[config.mk]
export PLATFORM = ihp-sg13g2
export DESIGN_NAME = seg_scan_decoder
export DESIGN_NICKNAME = d
export VERILOG_FILES = /design/src/rtl/seg_pkg.sv /design/src/rtl/seg_pattern_decode.sv /design/src/rtl/seg_scan_decoder.sv
export SDC_FILE = /design/constraint.sdc
export NUM_CORES = 1
export LEC_CHECK = 0
export BUFFER_PORTS_ARGS = -buffer_cell sg13g2_buf_2
export CAP_MARGIN = 15
export CELL_PAD_IN_SITES_DETAIL_PLACEMENT = 0
export CELL_PAD_IN_SITES_GLOBAL_PLACEMENT = 1
export CORE_MARGIN = 20
export CORE_UTILIZATION = 40
export CTS_CLUSTER_SIZE = 8
export DETAILED_ROUTE_END_ITERATION = 10
export GPL_ROUTABILITY_DRIVEN = 0
export GPL_TIMING_DRIVEN = 0
export PLACE_DENSITY = 0.78
export SLEW_MARGIN = 20
export SYNTH_ARGS = -nofsm -noshare
export SYNTH_HDL_FRONTEND = slang
export SYNTH_SLANG_ARGS = --single-unit
[constraint.sdc]
create_clock -name clk -period 2.1 [get_ports clk]
set_input_delay 0.315 -clock clk [delete_from_list [all_inputs] [get_ports clk]]
set_output_delay 0.315 -clock clk [all_outputs]
set_load 0.01 [all_outputs]
[src/rtl/seg_pkg.sv]
// seg_pkg: shared segment/anode encodings and digit geometry for the display bus
package seg_pkg;
  localparam int DIG_W = 3;
  localparam int NUM_POS = 4;
  localparam logic [6:0] SEG_D0 = 7'b0000001;
  localparam logic [6:0] SEG_D1 = 7'b1001111;
  localparam logic [6:0] SEG_D2 = 7'b0010010;
  localparam logic [6:0] SEG_D3 = 7'b0000110;
  localparam logic [6:0] SEG_D4 = 7'b1001100;
  localparam logic [6:0] SEG_D5 = 7'b0100100;
  localparam logic [6:0] SEG_BLANK = 7'b1111111;
  localparam logic [3:0] AN_OFF = 4'b1111;
  localparam logic [3:0] AN_P0 = 4'b1110;
  localparam logic [3:0] AN_P1 = 4'b1101;
  localparam logic [3:0] AN_P2 = 4'b1011;
  localparam logic [3:0] AN_P3 = 4'b0111;
endpackage

[src/rtl/seg_pattern_decode.sv]
// seg_pattern_decode: active-low a..g pattern to digit value plus legality flag
import seg_pkg::*;
module seg_pattern_decode (
  input  logic [6:0]       pat,
  output logic [DIG_W-1:0] val,
  output logic             legal
);
  // map the six legal glyphs; anything else decodes to 0 and is flagged illegal
  always_comb begin
    val = pat == SEG_D1 ? 3'd1 : pat == SEG_D2 ? 3'd2 : pat == SEG_D3 ? 3'd3 :
          pat == SEG_D4 ? 3'd4 : pat == SEG_D5 ? 3'd5 : 3'd0;
    legal = pat inside {SEG_D0, SEG_D1, SEG_D2, SEG_D3, SEG_D4, SEG_D5};
  end
endmodule

[src/rtl/seg_scan_decoder.sv]
// seg_scan_decoder: readback of the multiplexed 7-seg bus into digit registers; SEG_SCAN_SYNC_EN adds a 2-flop input synchronizer
import seg_pkg::*;
module seg_scan_decoder #(
  parameter int STABLE_CNT = 4,
  parameter int BLANK_LIMIT = 1024
) (
  input  logic                     clk,
  input  logic                     rst_n,
  input  logic [0:6]               seg_in,
  input  logic [3:0]               anode_in,
  input  logic                     clr_i,
  output logic [NUM_POS*DIG_W-1:0] dig_o,
  output logic [NUM_POS-1:0]       dig_valid_o,
  output logic                     upd_o,
  output logic [DIG_W-1:0]         lvl_o,
  output logic                     blank_o,
  output logic                     err_o
);
  localparam int BW = $clog2(BLANK_LIMIT + 1);
  localparam logic [3:0] S = 4'(STABLE_CNT);
  logic [10:0] src, key_q, prev_q;
  logic [3:0] run_cnt, run_nxt;
  logic [BW-1:0] blank_cnt, blank_nxt;
  logic [1:0] pos;
  logic [DIG_W-1:0] val;
  logic legal, valid, same, acc, good, chg, off, hit;
`ifdef SEG_SCAN_SYNC_EN
  logic [10:0] s1_q, s2_q;
  // two-flop synchronizer for a bus arriving from another clock domain
  always_ff @(posedge clk or negedge rst_n) begin
    if (!rst_n) begin
      s1_q <= '1;
      s2_q <= '1;
    end else begin
      s1_q <= {anode_in, seg_in};
      s2_q <= s1_q;
    end
  end
  assign src = s2_q;
`else
  assign src = {anode_in, seg_in};
`endif
  seg_pattern_decode u_dec (.pat(key_q[6:0]), .val(val), .legal(legal));
  // stability filter and acceptance qualification on the registered key
  always_comb begin
    valid = key_q[10:7] != AN_OFF && key_q[6:0] != SEG_BLANK;
    same = key_q == prev_q;
    run_nxt = !valid ? 4'd0 : !same ? 4'd1 : run_cnt == S ? S : run_cnt + 4'd1;
    acc = valid && same && run_cnt == S - 4'd1;
    pos = key_q[10:7] == AN_P1 ? 2'd1 : key_q[10:7] == AN_P2 ? 2'd2 : key_q[10:7] == AN_P3 ? 2'd3 : 2'd0;
    good = legal && key_q[10:7] inside {AN_P0, AN_P1, AN_P2, AN_P3};
    chg = dig_o[pos*DIG_W +: DIG_W] != val || !dig_valid_o[pos];
    off = src[10:7] == AN_OFF;
    blank_nxt = !off ? '0 : blank_cnt == BW'(BLANK_LIMIT) ? blank_cnt : blank_cnt + 1'b1;
    hit = off && blank_cnt == BW'(BLANK_LIMIT - 1);
  end
  // key pipeline, run counter and blink detector
  always_ff @(posedge clk or negedge rst_n) begin
    if (!rst_n) begin
      key_q <= '1;
      prev_q <= '1;
      run_cnt <= '0;
      blank_cnt <= '0;
      blank_o <= 1'b0;
    end else begin
      key_q <= src;
      prev_q <= key_q;
      run_cnt <= run_nxt;
      blank_cnt <= blank_nxt;
      blank_o <= acc ? 1'b0 : hit ? 1'b1 : blank_o;
    end
  end
  // digit registers, change strobe and sticky error; clear wins over acceptance
  always_ff @(posedge clk or negedge rst_n) begin
    if (!rst_n) begin
      dig_o <= '0;
      dig_valid_o <= '0;
      upd_o <= 1'b0;
      err_o <= 1'b0;
    end else begin
      upd_o <= !clr_i && acc && good && chg;
      if (clr_i) begin
        dig_o <= '0;
        dig_valid_o <= '0;
        err_o <= 1'b0;
      end else if (acc && good) begin
        dig_o[pos*DIG_W +: DIG_W] <= val;
        dig_valid_o[pos] <= 1'b1;
      end else if (acc) begin
        err_o <= 1'b1;
      end
    end
  end
  assign lvl_o = dig_o[2*DIG_W +: DIG_W];
endmodule

==> results_tabular.tex, run 1 <==
\begin{tabular}{lr}
\hline
Metric & Value \\
\hline
\multicolumn{2}{l}{\textbf{Floorplan}} \\
\quad Initial core utilization & 0.4225 \\
\quad Vertical die dimension & 151.3 um \\
\quad Tap cell instance count & 0 \\
\quad Standard cell core area & 0.01174 mm2 \\
\quad Die span in x & 151.3 um \\
\quad Total die area & 0.02290 mm2 \\
\quad Number of placed I/O pins & 36 \\
\quad Number of placement rows & 28 \\
\multicolumn{2}{l}{\textbf{STA}} \\
\quad Relative slew margins & 0.8566 \\
\quad Slew at the pin closest to its max-slew limit & 0.3597 ns \\
\quad Number of failing setup endpoints in the final timing report & 0 \\
\quad Setup TNS Final & 0 ns \\
\quad Setup repair after global routing missed its margin & false \\
\quad Max Freq & 0.5250 GHz \\
\quad Pins over their fanout limit & 0 \\
\quad Count of endpoints failing hold in the final timing report & 0 \\
\quad Shortest period the worst path allows & 1.905 ns \\
\quad Final Cycle Share & 0.9071 \\
\quad Final Max Tran Viols & 0 \\
\quad Fin Clk Skew & 0.006014 ns \\
\multicolumn{2}{l}{\textbf{Critical path}} \\
\quad Nature of the critical path startpoint & register \\
\quad Critical path launch point & key\_q[5] \\
\quad Reg2Reg Capture Point & dig\_o[9] \\
\quad Worst path arrival time & 2.02 ns \\
\quad Top fanout value on the critical path & 8 \\
\quad Number of cells on the worst reg-to-reg path & 10 \\
\quad Element type at the critical path end & register \\
\quad Worst reg2reg startpoint & key\_q[5] \\
\quad Crit path capture & dig\_o[9] \\
\quad R2R Setup Slk & 0.20 ns \\
\quad Data required, critical path & 2.21 ns \\
\quad Critical Setup Path Class & register to register \\
\multicolumn{2}{l}{\textbf{Clocking}} \\
\quad Hold buffers post-CTS & 0 \\
\quad Clock Path Buffers & 2 \\
\quad Clock-pin transition on the worst setup and hold timing paths & 0.05 ns \\
\quad Number of clock sinks & 56 \\
\quad PostCTS Resize Cnt & 0 \\
\quad Buffer type at the clock tree root & sg13g2\_buf\_4 \\
\quad Number of CTS-inserted buffers & 9 \\
\quad Latest clock arrival within the worst-skew pair & 0.23 ns \\
\quad H-Tree Level Count & 3 \\
\quad Post-CTS Setup Inserts & 0 \\
\quad TritonCTS clock tree & built \\
\multicolumn{2}{l}{\textbf{Placed design}} \\
\quad Total half-perimeter wirelength after legalization and detailed placement & 6.393 mm \\
\quad I/O Buffers & 34 \\
\multicolumn{2}{l}{\textbf{Pwr}} \\
\quad Power share of the combinational group & 0.052 \\
\quad Cell internal power dissipation & 0.001643 W \\
\quad Overall Power & 0.001920 W \\
\quad Maximum vdd drop & 4358 uV \\
\quad Clock power frac & 0.190 \\
\quad Net switching share of the total power & 0.1438 \\
\quad Total leakage power & 409.9 nW \\
\quad Sequential group share of total power & 0.758 \\
\quad Switching power & 0.0002760 W \\
\quad Areal power density over the cells & 347.7 mW/mm2 \\
\multicolumn{2}{l}{\textbf{Global route}} \\
\quad Congestion Overflow GR & 0 \\
\quad Initial antenna violation count & 0 \\
\quad Via count of the first global-routing pass & 2,145 \\
\quad Wire length of the first global-routing pass & 13.41 mm \\
\quad Pin count of the biggest net entering global routing & 9 \\
\quad Global routing usage summed across all routing layers & 0.05119 \\
\multicolumn{2}{l}{\textbf{Synthesis}} \\
\quad Mapped Nets & 291 \\
\quad Dominant cells by area after synthesis & sg13g2\_dfrbpq\_1 55\%, sg13g2\_xnor2\_1 5.9\%, sg13g2\_nor2\_1 4.0\%, sg13g2\_a21oi\_1 3.3\%, sg13g2\_nand2\_1 3.1\% \\
\quad Seq cells post-synth & 56 \\
\quad Count of yosys warnings during synthesis & 1 \\
\quad Distinct cell type count of the synthesized netlist & 32 \\
\quad Sequential cell area fraction in the yosys report & 0.5533 \\
\quad Ys flop type & sg13g2\_dfrbpq\_1 \\
\quad Mean post-synth cell area & 17.90 um2 \\
\quad Top cell type by total area after synthesis & sg13g2\_dfrbpq\_1 \\
\quad Gate Count Post-Synth & 277 \\
\quad Post-synth top area share & 0.5533 \\
\quad Summed instance area of the synthesized netlist & 0.004959 mm2 \\
\multicolumn{2}{l}{\textbf{Final layout}} \\
\quad Fill cell instance count of the final layout & 706 \\
\quad Most common library cell in the layout ignoring fill and taps & sg13g2\_dfrbpq\_1 \\
\quad Post-layout net count & 353 \\
\quad Area growth from synthesis to layout & 11.34\% \\
\quad Share of final-layout standard cells stronger than drive strength 1 & 0.1543 \\
\quad Commonest non-fill, non-tap cells in the layout & 56 x sg13g2\_dfrbpq\_1, 34 x sg13g2\_buf\_2, 27 x sg13g2\_nor2\_1 \\
\quad \# diodes & 0 \\
\multicolumn{2}{l}{\textbf{Drt}} \\
\quad Wirelength per Cell & 24.28 um \\
\quad Remaining DRCs & 0 \\
\quad Drt via density & 6.033 \\
\quad Routed WL & 8.181 mm \\
\quad Number of detailed-routing iterations run before antenna repair & 4 \\
\quad DR vias & 2,033 \\
\quad DRC marker count from the first detailed-route iteration & 112 \\
\quad Post-DRT Antenna Nets & 0 \\
\multicolumn{2}{l}{\textbf{Min path}} \\
\quad Hold crit path type & primary input to register \\
\multicolumn{2}{l}{\textbf{Job}} \\
\quad Max capacitance violation total & 0 \\
\multicolumn{2}{l}{\textbf{Run status}} \\
\quad Result of the run & finished clean \\
\hline
\end{tabular}
==> cells by family after synthesis <==
logic type	count (synthesis)	synth area share
buffers and inverters	33	0.05635
multiplexers	2	0.007318
XOR/XNOR	29	0.08489
flip-flops	56	0.5533
AND/OR/NAND/NOR	114	0.2111
AO/OA/AOI/OAI	43	0.08706
==> sequential cells by signal, summed over array words and instances (netlist names) <==
register,cells
dig_o,12
blank_cnt,11
key_q,11
prev_q,11
dig_valid_o,4
run_cnt,4
blank_o,1
err_o,1
upd_o,1
==> worst min path at each step <==
stage / startpoint / to / cells past startpoint
2_1_floorplan: key_q[5] / prev_q[5] / 0
3_3_place_gp: key_q[5] / prev_q[5] / 0
3_5_place_dp: key_q[3] / prev_q[3] / 0
4_1_cts: seg_in[3] / key_q[3] / 2
5_1_grt: seg_in[3] / key_q[3] / 2
6_report: seg_in[3] / key_q[3] / 2
==> stage by stage <==
step                      worst slack [ns]  cell area (um2)  hold slack (ns)    util  std cells
after global placement              0.3562             5267           0.2152  0.4488        311
after detailed placement            0.2183             5391           0.2046  0.4593        328
final                               0.1951             5521           0.1864  0.4705        337
after global routing               0.03726             5521           0.1560  0.4705        337
after CTS                           0.2045             5521           0.1731  0.4705        337
after floorplan                     0.6351             4959           0.2118       -        277
==> routing by layer <==
layer	routed length [um]	GRT usage	up-vias
Metal1	-	-	1098
Metal2	4331	0.1246	915
Metal3	3756	0.08476	18
Metal4	92	0	2
Metal5	1	0	-
==> critical path, stage by stage (launching register included) <==
cell and delay (ns):
sg13g2_dfrbpq_1 0.20, sg13g2_buf_8 0.08, sg13g2_buf_1 0.15, sg13g2_xnor2_1 0.13, sg13g2_nand4_1 0.19, sg13g2_nor3_2 0.13
sg13g2_and3_1 0.16, sg13g2_buf_8 0.09, sg13g2_nand4_1 0.32, sg13g2_or4_1 0.26, sg13g2_a21oi_2 0.07
==> power groups by stage <==
stage	sequential (W)	clock [W]	combinational, W
after floorplan	0.00147	0	0.0000568
after global placement	0.00148	0	0.0000888
after detailed placement	0.00147	0	0.000100
after CTS	0.00145	0.000379	0.000101
after global routing	0.00145	0.000413	0.000112
final	0.00145	0.000366	0.0000996
==> synth_stat cells (4+ instances only) <==
cell type        count
sg13g2_a21oi_1      18
sg13g2_and2_1        4
sg13g2_or3_1         4
sg13g2_a21o_1        4
sg13g2_nand3_1      10
sg13g2_xnor2_1      20
sg13g2_inv_1        21
sg13g2_nand2_1      21
sg13g2_nor4_1        4
sg13g2_o21ai_1      14
sg13g2_nand3b_1      7
sg13g2_xor2_1        9
sg13g2_nand4_1       6
sg13g2_buf_1         5
sg13g2_dfrbpq_1     56
sg13g2_nor3_1        8
sg13g2_nor2b_1       5
sg13g2_nor2_1       27
sg13g2_nand2b_1      7
==> layout make-up <==
cell class | instances | area (um2) | share of cell area
buffer | 12 | 165.1 | 0.02990
clock buffer | 9 | 130.6 | 0.02366
inverter | 21 | 114.3 | 0.02070
multi-input combinational | 188 | 1936 | 0.3506
sequential | 56 | 2743 | 0.4969
timing repair buffer | 51 | 431.8 | 0.07821
No activity file was read; power rests on OpenSTA's default activity.
==> run 2, diff against run 1 <==
ABC_AREA = 1   (was not set)
PLACE_DENSITY = 0.8   (was 0.78)
==> run 2 against run 1 <==
Against the previous run:
- core utilization is essentially flat
- clock skew about the same
- combinational power down 12%
- register-to-register slack better by 0.29 ns
- setup slack better by 0.29 ns
- critical path depth increased by 2
- clock power barely moved
- flip-flop and latch count stayed put
- first-iteration DRC count decreased by 17%
==> results_tabular.tex, run 2 <==
\begin{tabular}{lr}
\hline
Metric & Value \\
\hline
\multicolumn{2}{l}{\textbf{Run status}} \\
\quad Result of the run & finished clean \\
\multicolumn{2}{l}{\textbf{Global route}} \\
\quad Initial antenna violation count & 0 (unchanged) \\
\quad GR Metal2 Demand/Resource & 0.1264 (+0.001870) \\
\quad Wire length of the first global-routing pass & 13.98 mm (+4.2\%) \\
\quad Via count of the first global-routing pass & 2,309 (+7.6\%) \\
\quad GR Util Metal4 & 0 (unchanged) \\
\quad Metal3 track demand over resource in global routing & 0.08868 (+0.003927) \\
\quad Pin count of the biggest net entering global routing & 9 (unchanged) \\
\quad Congestion Overflow GR & 0 (unchanged) \\
\quad Global routing usage summed across all routing layers & 0.05276 (+0.001566) \\
\quad Busiest layer in global routing & Metal2 \\
\multicolumn{2}{l}{\textbf{STA}} \\
\quad Shortest period the worst path allows & 1.617 ns (-0.2879 ns) \\
\quad Relative slew margins & 0.8213 (-0.03529) \\
\quad Worst slack on hold paths & 0.1818 ns (-0.004613 ns) \\
\quad Setup repair after global routing missed its margin & false \\
\quad Final Cycle Share & 0.7700 (-0.1371) \\
\quad Max Freq & 0.6184 GHz (+18\%) \\
\quad Number of failing setup endpoints in the final timing report & 0 (unchanged) \\
\quad Fin Clk Skew & 0.005996 ns (-0.00001757 ns) \\
\quad Setup TNS Final & 0 ns (unchanged) \\
\quad Pins over their fanout limit & 0 (unchanged) \\
\quad Slew at the pin closest to its max-slew limit & 0.4481 ns (+0.08847 ns) \\
\quad Count of endpoints failing hold in the final timing report & 0 (unchanged) \\
\quad Final Max Tran Viols & 0 (unchanged) \\
\multicolumn{2}{l}{\textbf{Floorplan}} \\
\quad Number of placed I/O pins & 36 (unchanged) \\
\quad Initial core utilization & 0.4249 (+0.002351) \\
\quad Vertical die dimension & 152.1 um (+0.52\%) \\
\quad Number of placement rows & 28 (unchanged) \\
\quad Die span in x & 152.1 um (+0.52\%) \\
\quad Tap cell instance count & 0 (unchanged) \\
\quad Standard cell core area & 0.01184 mm2 (+0.87\%) \\
\quad Total die area & 0.02314 mm2 (+1.0\%) \\
\multicolumn{2}{l}{\textbf{Drt}} \\
\quad DR vias & 2,179 (+7.2\%) \\
\quad Number of detailed-routing iterations run before antenna repair & 4 (unchanged) \\
\quad Routed WL & 8.260 mm (+0.97\%) \\
\quad Wirelength per Cell & 21.34 um (-12\%) \\
\quad Remaining DRCs & 0 (unchanged) \\
\quad Drt via density & 5.630 (-6.7\%) \\
\quad Post-DRT Antenna Nets & 0 (unchanged) \\
\quad DRC marker count from the first detailed-route iteration & 93 (-17\%) \\
\multicolumn{2}{l}{\textbf{Critical path}} \\
\quad Cell-by-cell listing of the critical path & nor2\_2, nand3\_1, buf\_4, buf\_1, inv\_2, nor2\_2, nand2\_2, nor2b\_2, nand3\_1, nand2\_2, nand2\_1, nand2\_1 \\
\quad Top fanout value on the critical path & 8 (unchanged) \\
\quad Data required, critical path & 2.22 ns (about the same) \\
\quad Crit-path max cell delay & 0.26 ns (-0.06 ns) \\
\quad Worst path arrival time & 1.74 ns (-0.28 ns) \\
\quad Element type at the critical path end & register \\
\quad Critical Setup Path Class & register to register \\
\quad Nature of the critical path startpoint & register \\
\quad Slowest library cell on the worst path & sg13g2\_nand3\_1 \\
\multicolumn{2}{l}{\textbf{Clocking}} \\
\quad PostCTS Resize Cnt & 0 (unchanged) \\
\quad Post-CTS Setup Inserts & 0 (unchanged) \\
\quad Clock-pin transition on the worst setup and hold timing paths & 0.05 ns (about the same) \\
\quad Latest clock arrival within the worst-skew pair & 0.24 ns (about the same) \\
\quad Number of CTS-inserted buffers & 9 (unchanged) \\
\quad H-Tree Level Count & 3 (unchanged) \\
\quad Hold buffers post-CTS & 0 (unchanged) \\
\quad TritonCTS clock tree & built \\
\quad Clock Path Buffers & 2 (unchanged) \\
\quad Buffer type at the clock tree root & sg13g2\_buf\_4 \\
\quad Number of clock sinks & 56 (unchanged) \\
\multicolumn{2}{l}{\textbf{Final layout}} \\
\quad Share of final-layout standard cells stronger than drive strength 1 & 0.1705 (+0.01624) \\
\quad Fill cell instance count of the final layout & 717 (+1.6\%) \\
\quad Area growth from synthesis to layout & 10.64\% \\
\quad Commonest non-fill, non-tap cells in the layout & 61 x sg13g2\_nand2\_1, 56 x sg13g2\_dfrbpq\_1, 47 x sg13g2\_inv\_1 \\
\quad Top register by number of flip-flops & dig\_o \\
\quad Most common library cell in the layout ignoring fill and taps & sg13g2\_nand2\_1 \\
\quad Number of flip-flops under the largest register name & 12 (unchanged) \\
\quad \# diodes & 0 (unchanged) \\
\quad Sequential cell area & 0.002743 mm2 (unchanged) \\
\quad Area of the multi-input gates & 0.001958 mm2 (+1.1\%) \\
\quad Post-layout net count & 403 (+14\%) \\
\multicolumn{2}{l}{\textbf{Synthesis}} \\
\quad Count of yosys warnings during synthesis & 1 (unchanged) \\
\quad Synth top cells by count & 61 x sg13g2\_nand2\_1, 56 x sg13g2\_dfrbpq\_1, 47 x sg13g2\_inv\_1, 43 x sg13g2\_nand3\_1, 36 x sg13g2\_nor2\_1 \\
\quad Top cell type by total area after synthesis & sg13g2\_dfrbpq\_1 \\
\quad Summed instance area of the synthesized netlist & 0.005030 mm2 (+1.4\%) \\
\quad Dominant cells by area after synthesis & sg13g2\_dfrbpq\_1 55\%, sg13g2\_nand2\_1 8.8\%, sg13g2\_nand3\_1 7.8\%, sg13g2\_nor2\_1 5.2\%, sg13g2\_inv\_1 5.1\% \\
\quad Distinct cell type count of the synthesized netlist & 24 (-25\%) \\
\quad Gate Count Post-Synth & 331 (+19\%) \\
\quad Mean post-synth cell area & 15.19 um2 (-15\%) \\
\quad Ys flop type & sg13g2\_dfrbpq\_1 \\
\quad Seq cells post-synth & 56 (unchanged) \\
\quad Mapped Nets & 345 (+19\%) \\
\quad Post-synth top area share & 0.5455 (-0.007788) \\
\quad Sequential cell area fraction in the yosys report & 0.5455 (-0.007788) \\
\quad Most frequently used cell type in the post-synthesis netlist & sg13g2\_nand2\_1 \\
\multicolumn{2}{l}{\textbf{Placed design}} \\
\quad Total half-perimeter wirelength after legalization and detailed placement & 6.678 mm (+4.5\%) \\
\quad I/O Buffers & 35 (+2.9\%) \\
\multicolumn{2}{l}{\textbf{Job}} \\
\quad Max capacitance violation total & 0 (unchanged) \\
\multicolumn{2}{l}{\textbf{Pwr}} \\
\quad Areal power density over the cells & 342.8 mW/mm2 (-1.4\%) \\
\quad Total leakage power & 413.8 nW (+0.94\%) \\
\quad Maximum vdd drop & 5168 uV (+19\%) \\
\multicolumn{2}{l}{\textbf{Min path}} \\
\quad Hold crit path type & primary input to register \\
\hline
\end{tabular}
run 2: cell types whose count changed in the layout (fill, tap and decap cells not counted), sizes merged, moves of 11 or more:
cell	previous run	this run
nand2	21	71
nor2	28	42
nor3	9	20
nand3	10	43
inv	21	48
run 2: where the power goes:
| group | switching (W) | internal [W] | total [W] |
|---|---|---|---|
| registers | 0.0000119 | 0.00144 | 0.00145 |
| logic | 0.0000539 | 0.0000341 | 0.0000881 |
| clock network | 0.000211 | 0.000158 | 0.000369 |
run 2: area by class of cell:
class	count	share of cell area
Sequential cell	56	0.4930
Multi-Input combinational cell	220	0.3518
Timing Repair Buffer	47	0.07271
Inverter	48	0.04728
Clock buffer	9	0.02348
Buffer	7	0.01174
run 2: cell families (layout without fill, tap and decap cells):
logic type | Yosys count | count (layout) | share of synthesized area
AO/OA/AOI/OAI | 17 | 17 | 0.03137
XOR/XNOR | 13 | 13 | 0.03752
AND/OR/NAND/NOR | 190 | 190 | 0.3204
buffers and inverters | 55 | 111 | 0.06530
flip-flops | 56 | 56 | 0.5455
run 2: worst paths after layout:
check,start,to,slack (ns),cells after the start
max,key_q[10],dig_o[6],0.48,12
min,seg_in[6],key_q[0],0.18,2
max reg2reg,key_q[10],dig_o[6],0.48,12
min reg2reg,key_q[1],prev_q[1],0.25,0
max in group asynchronous,rst_n,key_q[4],1.32,3
min in group asynchronous,rst_n,prev_q[8],0.41,2
run 2: critical path, delay by kind of cell, from the launching register on:
family | cells | cell delay (ns)
simple gates | 9 | 0.93
buf+inv | 3 | 0.35
flops | 1 | 0.22
run 2: metal layers:
metal   wire length, um  vias to the layer above
Metal3             3891                       22
Metal5                0                        -
Metal2             4298                      948
Metal1                -                     1209
Metal4               70                        0
run 2: per-stage QoR:
step / cells / instance area [um2] / setup WS [ns] / utilization / power, W
final: 387 / 5565 / 0.4829 / 0.4701 / 0.001907
after CTS: 387 / 5565 / 0.4796 / 0.4701 / 0.001924
after detailed placement: 378 / 5434 / 0.4988 / 0.4591 / 0.001559
after global placement: 366 / 5347 / 0.5979 / 0.4517 / 0.001552
after global routing: 387 / 5565 / 0.2528 / 0.4701 / 0.001972
after floorplan: 331 / 5030 / 0.9331 / - / 0.001519
==> run 3, diff against run 2 <==
clock period = 1.7 ns   (was 2.1 ns; I/O delays follow)
==> run 3 against run 2 <==
Against the previous run:
- non-clock buffer count is 5 higher
- die area unchanged
- sequential power rose by 23%
- largest cell class unchanged
==> results_tabular.tex, run 3 (synthesis results as in run 2) <==
\begin{tabular}{lr}
\hline
Metric & Value \\
\hline
\multicolumn{2}{l}{\textbf{STA}} \\
\quad Count of endpoints failing hold in the final timing report & 0 (unchanged) \\
\quad Final Max Tran Viols & 0 (unchanged) \\
\quad Max Freq & 0.6458 GHz (+4.4\%) \\
\quad Setup TNS Final & 0 ns (unchanged) \\
\quad Final Cycle Share & 0.9108 (+0.1408) \\
\quad Shortest period the worst path allows & 1.548 ns (-0.06865 ns) \\
\quad Relative slew margins & 0.8212 (about the same) \\
\quad Setup repair after global routing missed its margin & false \\
\quad Pins over their fanout limit & 0 (unchanged) \\
\quad Fin Clk Skew & 0.005961 ns (-0.00003494 ns) \\
\quad Number of failing setup endpoints in the final timing report & 0 (unchanged) \\
\quad Slew at the pin closest to its max-slew limit & 0.4482 ns (+0.00009084 ns) \\
\multicolumn{2}{l}{\textbf{Critical path}} \\
\quad Crit-path max cell delay & 0.22 ns (-0.04 ns) \\
\quad Reg2Reg Capture Point & dig\_valid\_o[2] \\
\quad Cell family with most CP delay & simple AND/OR/NAND/NOR gates \\
\quad R2R Setup Slk & 0.15 ns (-0.33 ns) \\
\quad Critical Setup Path Class & register to register \\
\quad Crit path buffers/inverters & 5 (+2) \\
\quad Worst path arrival time & 1.66 ns (-0.08 ns) \\
\quad Data required, critical path & 1.81 ns (-0.41 ns) \\
\quad Worst reg2reg startpoint & key\_q[10] \\
\quad Number of cells on the worst reg-to-reg path & 12 (unchanged) \\
\quad Slowest library cell on the worst path & sg13g2\_dfrbpq\_1 \\
\quad Top fanout value on the critical path & 8 (unchanged) \\
\quad Element type at the critical path end & register \\
\quad Cell-by-cell listing of the critical path & nor2\_2, nand3\_1, buf\_4, buf\_1, inv\_2, nor2\_2, nand2\_2, nor2b\_2, nand3\_1, buf\_4, buf\_1, a21oi\_1 \\
\quad Nature of the critical path startpoint & register \\
\multicolumn{2}{l}{\textbf{Clocking}} \\
\quad H-Tree Level Count & 3 (unchanged) \\
\quad Number of CTS-inserted buffers & 9 (unchanged) \\
\quad Hold buffers post-CTS & 0 (unchanged) \\
\quad Number of clock sinks & 56 (unchanged) \\
\quad Clock-pin transition on the worst setup and hold timing paths & 0.05 ns (about the same) \\
\quad PostCTS Resize Cnt & 0 (unchanged) \\
\quad Latest clock arrival within the worst-skew pair & 0.24 ns (about the same) \\
\quad Buffer type at the clock tree root & sg13g2\_buf\_4 \\
\quad Clock Path Buffers & 2 (unchanged) \\
\quad TritonCTS clock tree & built \\
\quad Post-CTS Setup Inserts & 0 (unchanged) \\
\multicolumn{2}{l}{\textbf{Pwr}} \\
\quad Areal power density over the cells & 419.4 mW/mm2 (+22\%) \\
\quad Overall Power & 0.002358 W (+24\%) \\
\quad Maximum vdd drop & 6383 uV (+24\%) \\
\quad Total leakage power & 410.9 nW (-0.69\%) \\
\multicolumn{2}{l}{\textbf{Floorplan}} \\
\quad Die span in x & 152.1 um (unchanged) \\
\quad Vertical die dimension & 152.1 um (unchanged) \\
\quad Standard cell core area & 0.01184 mm2 (unchanged) \\
\quad Tap cell instance count & 0 (unchanged) \\
\quad Total die area & 0.02314 mm2 (unchanged) \\
\quad Number of placed I/O pins & 36 (unchanged) \\
\quad Initial core utilization & 0.4249 (unchanged) \\
\quad Number of placement rows & 28 (unchanged) \\
\multicolumn{2}{l}{\textbf{Placed design}} \\
\quad Total half-perimeter wirelength after legalization and detailed placement & 6.678 mm (unchanged) \\
\quad Total instance count after detailed placement & 378 (unchanged) \\
\quad I/O Buffers & 35 (unchanged) \\
\multicolumn{2}{l}{\textbf{Final layout}} \\
\quad Post-layout net count & 408 (+1.2\%) \\
\quad Commonest non-fill, non-tap cells in the layout & 61 x sg13g2\_nand2\_1, 56 x sg13g2\_dfrbpq\_1, 47 x sg13g2\_inv\_1 \\
\quad Number of flip-flops under the largest register name & 12 (unchanged) \\
\quad Fill cell instance count of the final layout & 715 (-0.28\%) \\
\quad Area growth from synthesis to layout & 11.80\% \\
\quad \# diodes & 0 (unchanged) \\
\quad Most common library cell in the layout ignoring fill and taps & sg13g2\_nand2\_1 \\
\quad Top register by number of flip-flops & dig\_o \\
\quad Post-route non-filler standard cell count & 392 (+1.3\%) \\
\quad Share of final-layout standard cells stronger than drive strength 1 & 0.1760 (+0.005478) \\
\multicolumn{2}{l}{\textbf{Min path}} \\
\quad Terminating pin of the worst hold path & key\_q[0] \\
\quad Hold crit path type & primary input to register \\
\quad Number of cells traversed by the worst hold path & 2 (unchanged) \\
\quad Launch instance of the worst min-delay path & seg\_in[6] \\
\multicolumn{2}{l}{\textbf{Drt}} \\
\quad Wirelength per Cell & 21.24 um (-0.50\%) \\
\quad Drt via density & 5.579 (-0.91\%) \\
\quad Post-DRT Antenna Nets & 0 (unchanged) \\
\quad Remaining DRCs & 0 (unchanged) \\
\quad DRC marker count from the first detailed-route iteration & 102 (+9.7\%) \\
\quad DR vias & 2,187 (+0.37\%) \\
\quad Number of detailed-routing iterations run before antenna repair & 4 (unchanged) \\
\quad Routed WL & 8.325 mm (+0.79\%) \\
\multicolumn{2}{l}{\textbf{Global route}} \\
\quad Congestion Overflow GR & 0 (unchanged) \\
\quad GR Util Metal4 & 0 (unchanged) \\
\quad Via count of the first global-routing pass & 2,309 (unchanged) \\
\quad Wire length of the first global-routing pass & 13.98 mm (unchanged) \\
\quad Global routing usage summed across all routing layers & 0.05276 (unchanged) \\
\quad Pin count of the biggest net entering global routing & 9 (unchanged) \\
\quad Initial antenna violation count & 0 (unchanged) \\
\quad GR Metal2 Demand/Resource & 0.1264 (unchanged) \\
\quad Metal3 track demand over resource in global routing & 0.08868 (unchanged) \\
\quad Busiest layer in global routing & Metal2 \\
\multicolumn{2}{l}{\textbf{Job}} \\
\quad Max capacitance violation total & 0 (unchanged) \\
\multicolumn{2}{l}{\textbf{Run status}} \\
\quad Result of the run & finished clean \\
\hline
\end{tabular}
run 3: cell count changes in the layout (fill, tap and decap cells not counted), sizes merged:
cell	previous run	this run
buf	63	68
run 3: worst reg2reg max path: cells and delay by family, from the launching register on:
kind | cells | stage delay (ns)
compound gates | 1 | 0.07
buf+inv | 5 | 0.54
flops | 1 | 0.22
simple gates | 6 | 0.58
run 3: stage by stage:
step	setup slack, ns	cell area [um2]	util	hold slack [ns]
floorplan	0.5331	5030	-	0.2213
global placement	0.1979	5347	0.4517	0.2428
detailed placement	0.09879	5434	0.4591	0.2394
CTS	0.07958	5565	0.4701	0.1074
global route	0.01138	5623	0.4750	0.08765
finish	0.1516	5623	0.4750	0.1218
run 3: area by class of cell:
type	count	area, um2	area share
Buffer	7	65.32	0.01162
Clock buffer	9	130.6	0.02323
Inverter	48	263.1	0.04679
Multi-Input combinational cell	220	1958	0.3482
Sequential cell	56	2743	0.4879
Timing Repair Buffer	52	462.7	0.08228
run 3: report_power, final:
part | internal, W | total [W] | switching, W
clock | 0.000195 | 0.000458 | 0.000262
sequential | 0.00178 | 0.00179 | 0.0000146
combinational | 0.0000421 | 0.000109 | 0.0000667
total | 0.00201 | 0.00236 | 0.000344
run 3: layer usage:
metal,up-vias,wire length (um),part of all wire
Metal1,1217,-,-
Metal2,952,4356,0.52
Metal3,18,3913,0.47
Metal4,0,55,0.0066
Metal5,-,0,0
run 3: how the worst max path moves through the flow:
stage              start             end  slack, ns  depth (start not counted)
5_1_grt        key_q[10]        dig_o[6]       0.01                         13
4_1_cts        key_q[10]        dig_o[6]       0.08                         12
3_5_place_dp   key_q[10]        dig_o[6]        0.1                         12
3_3_place_gp    key_q[8]        dig_o[6]       0.20                          9
2_1_floorplan  key_q[10]        dig_o[3]       0.53                          9
6_report       key_q[10]  dig_valid_o[2]       0.15                         12
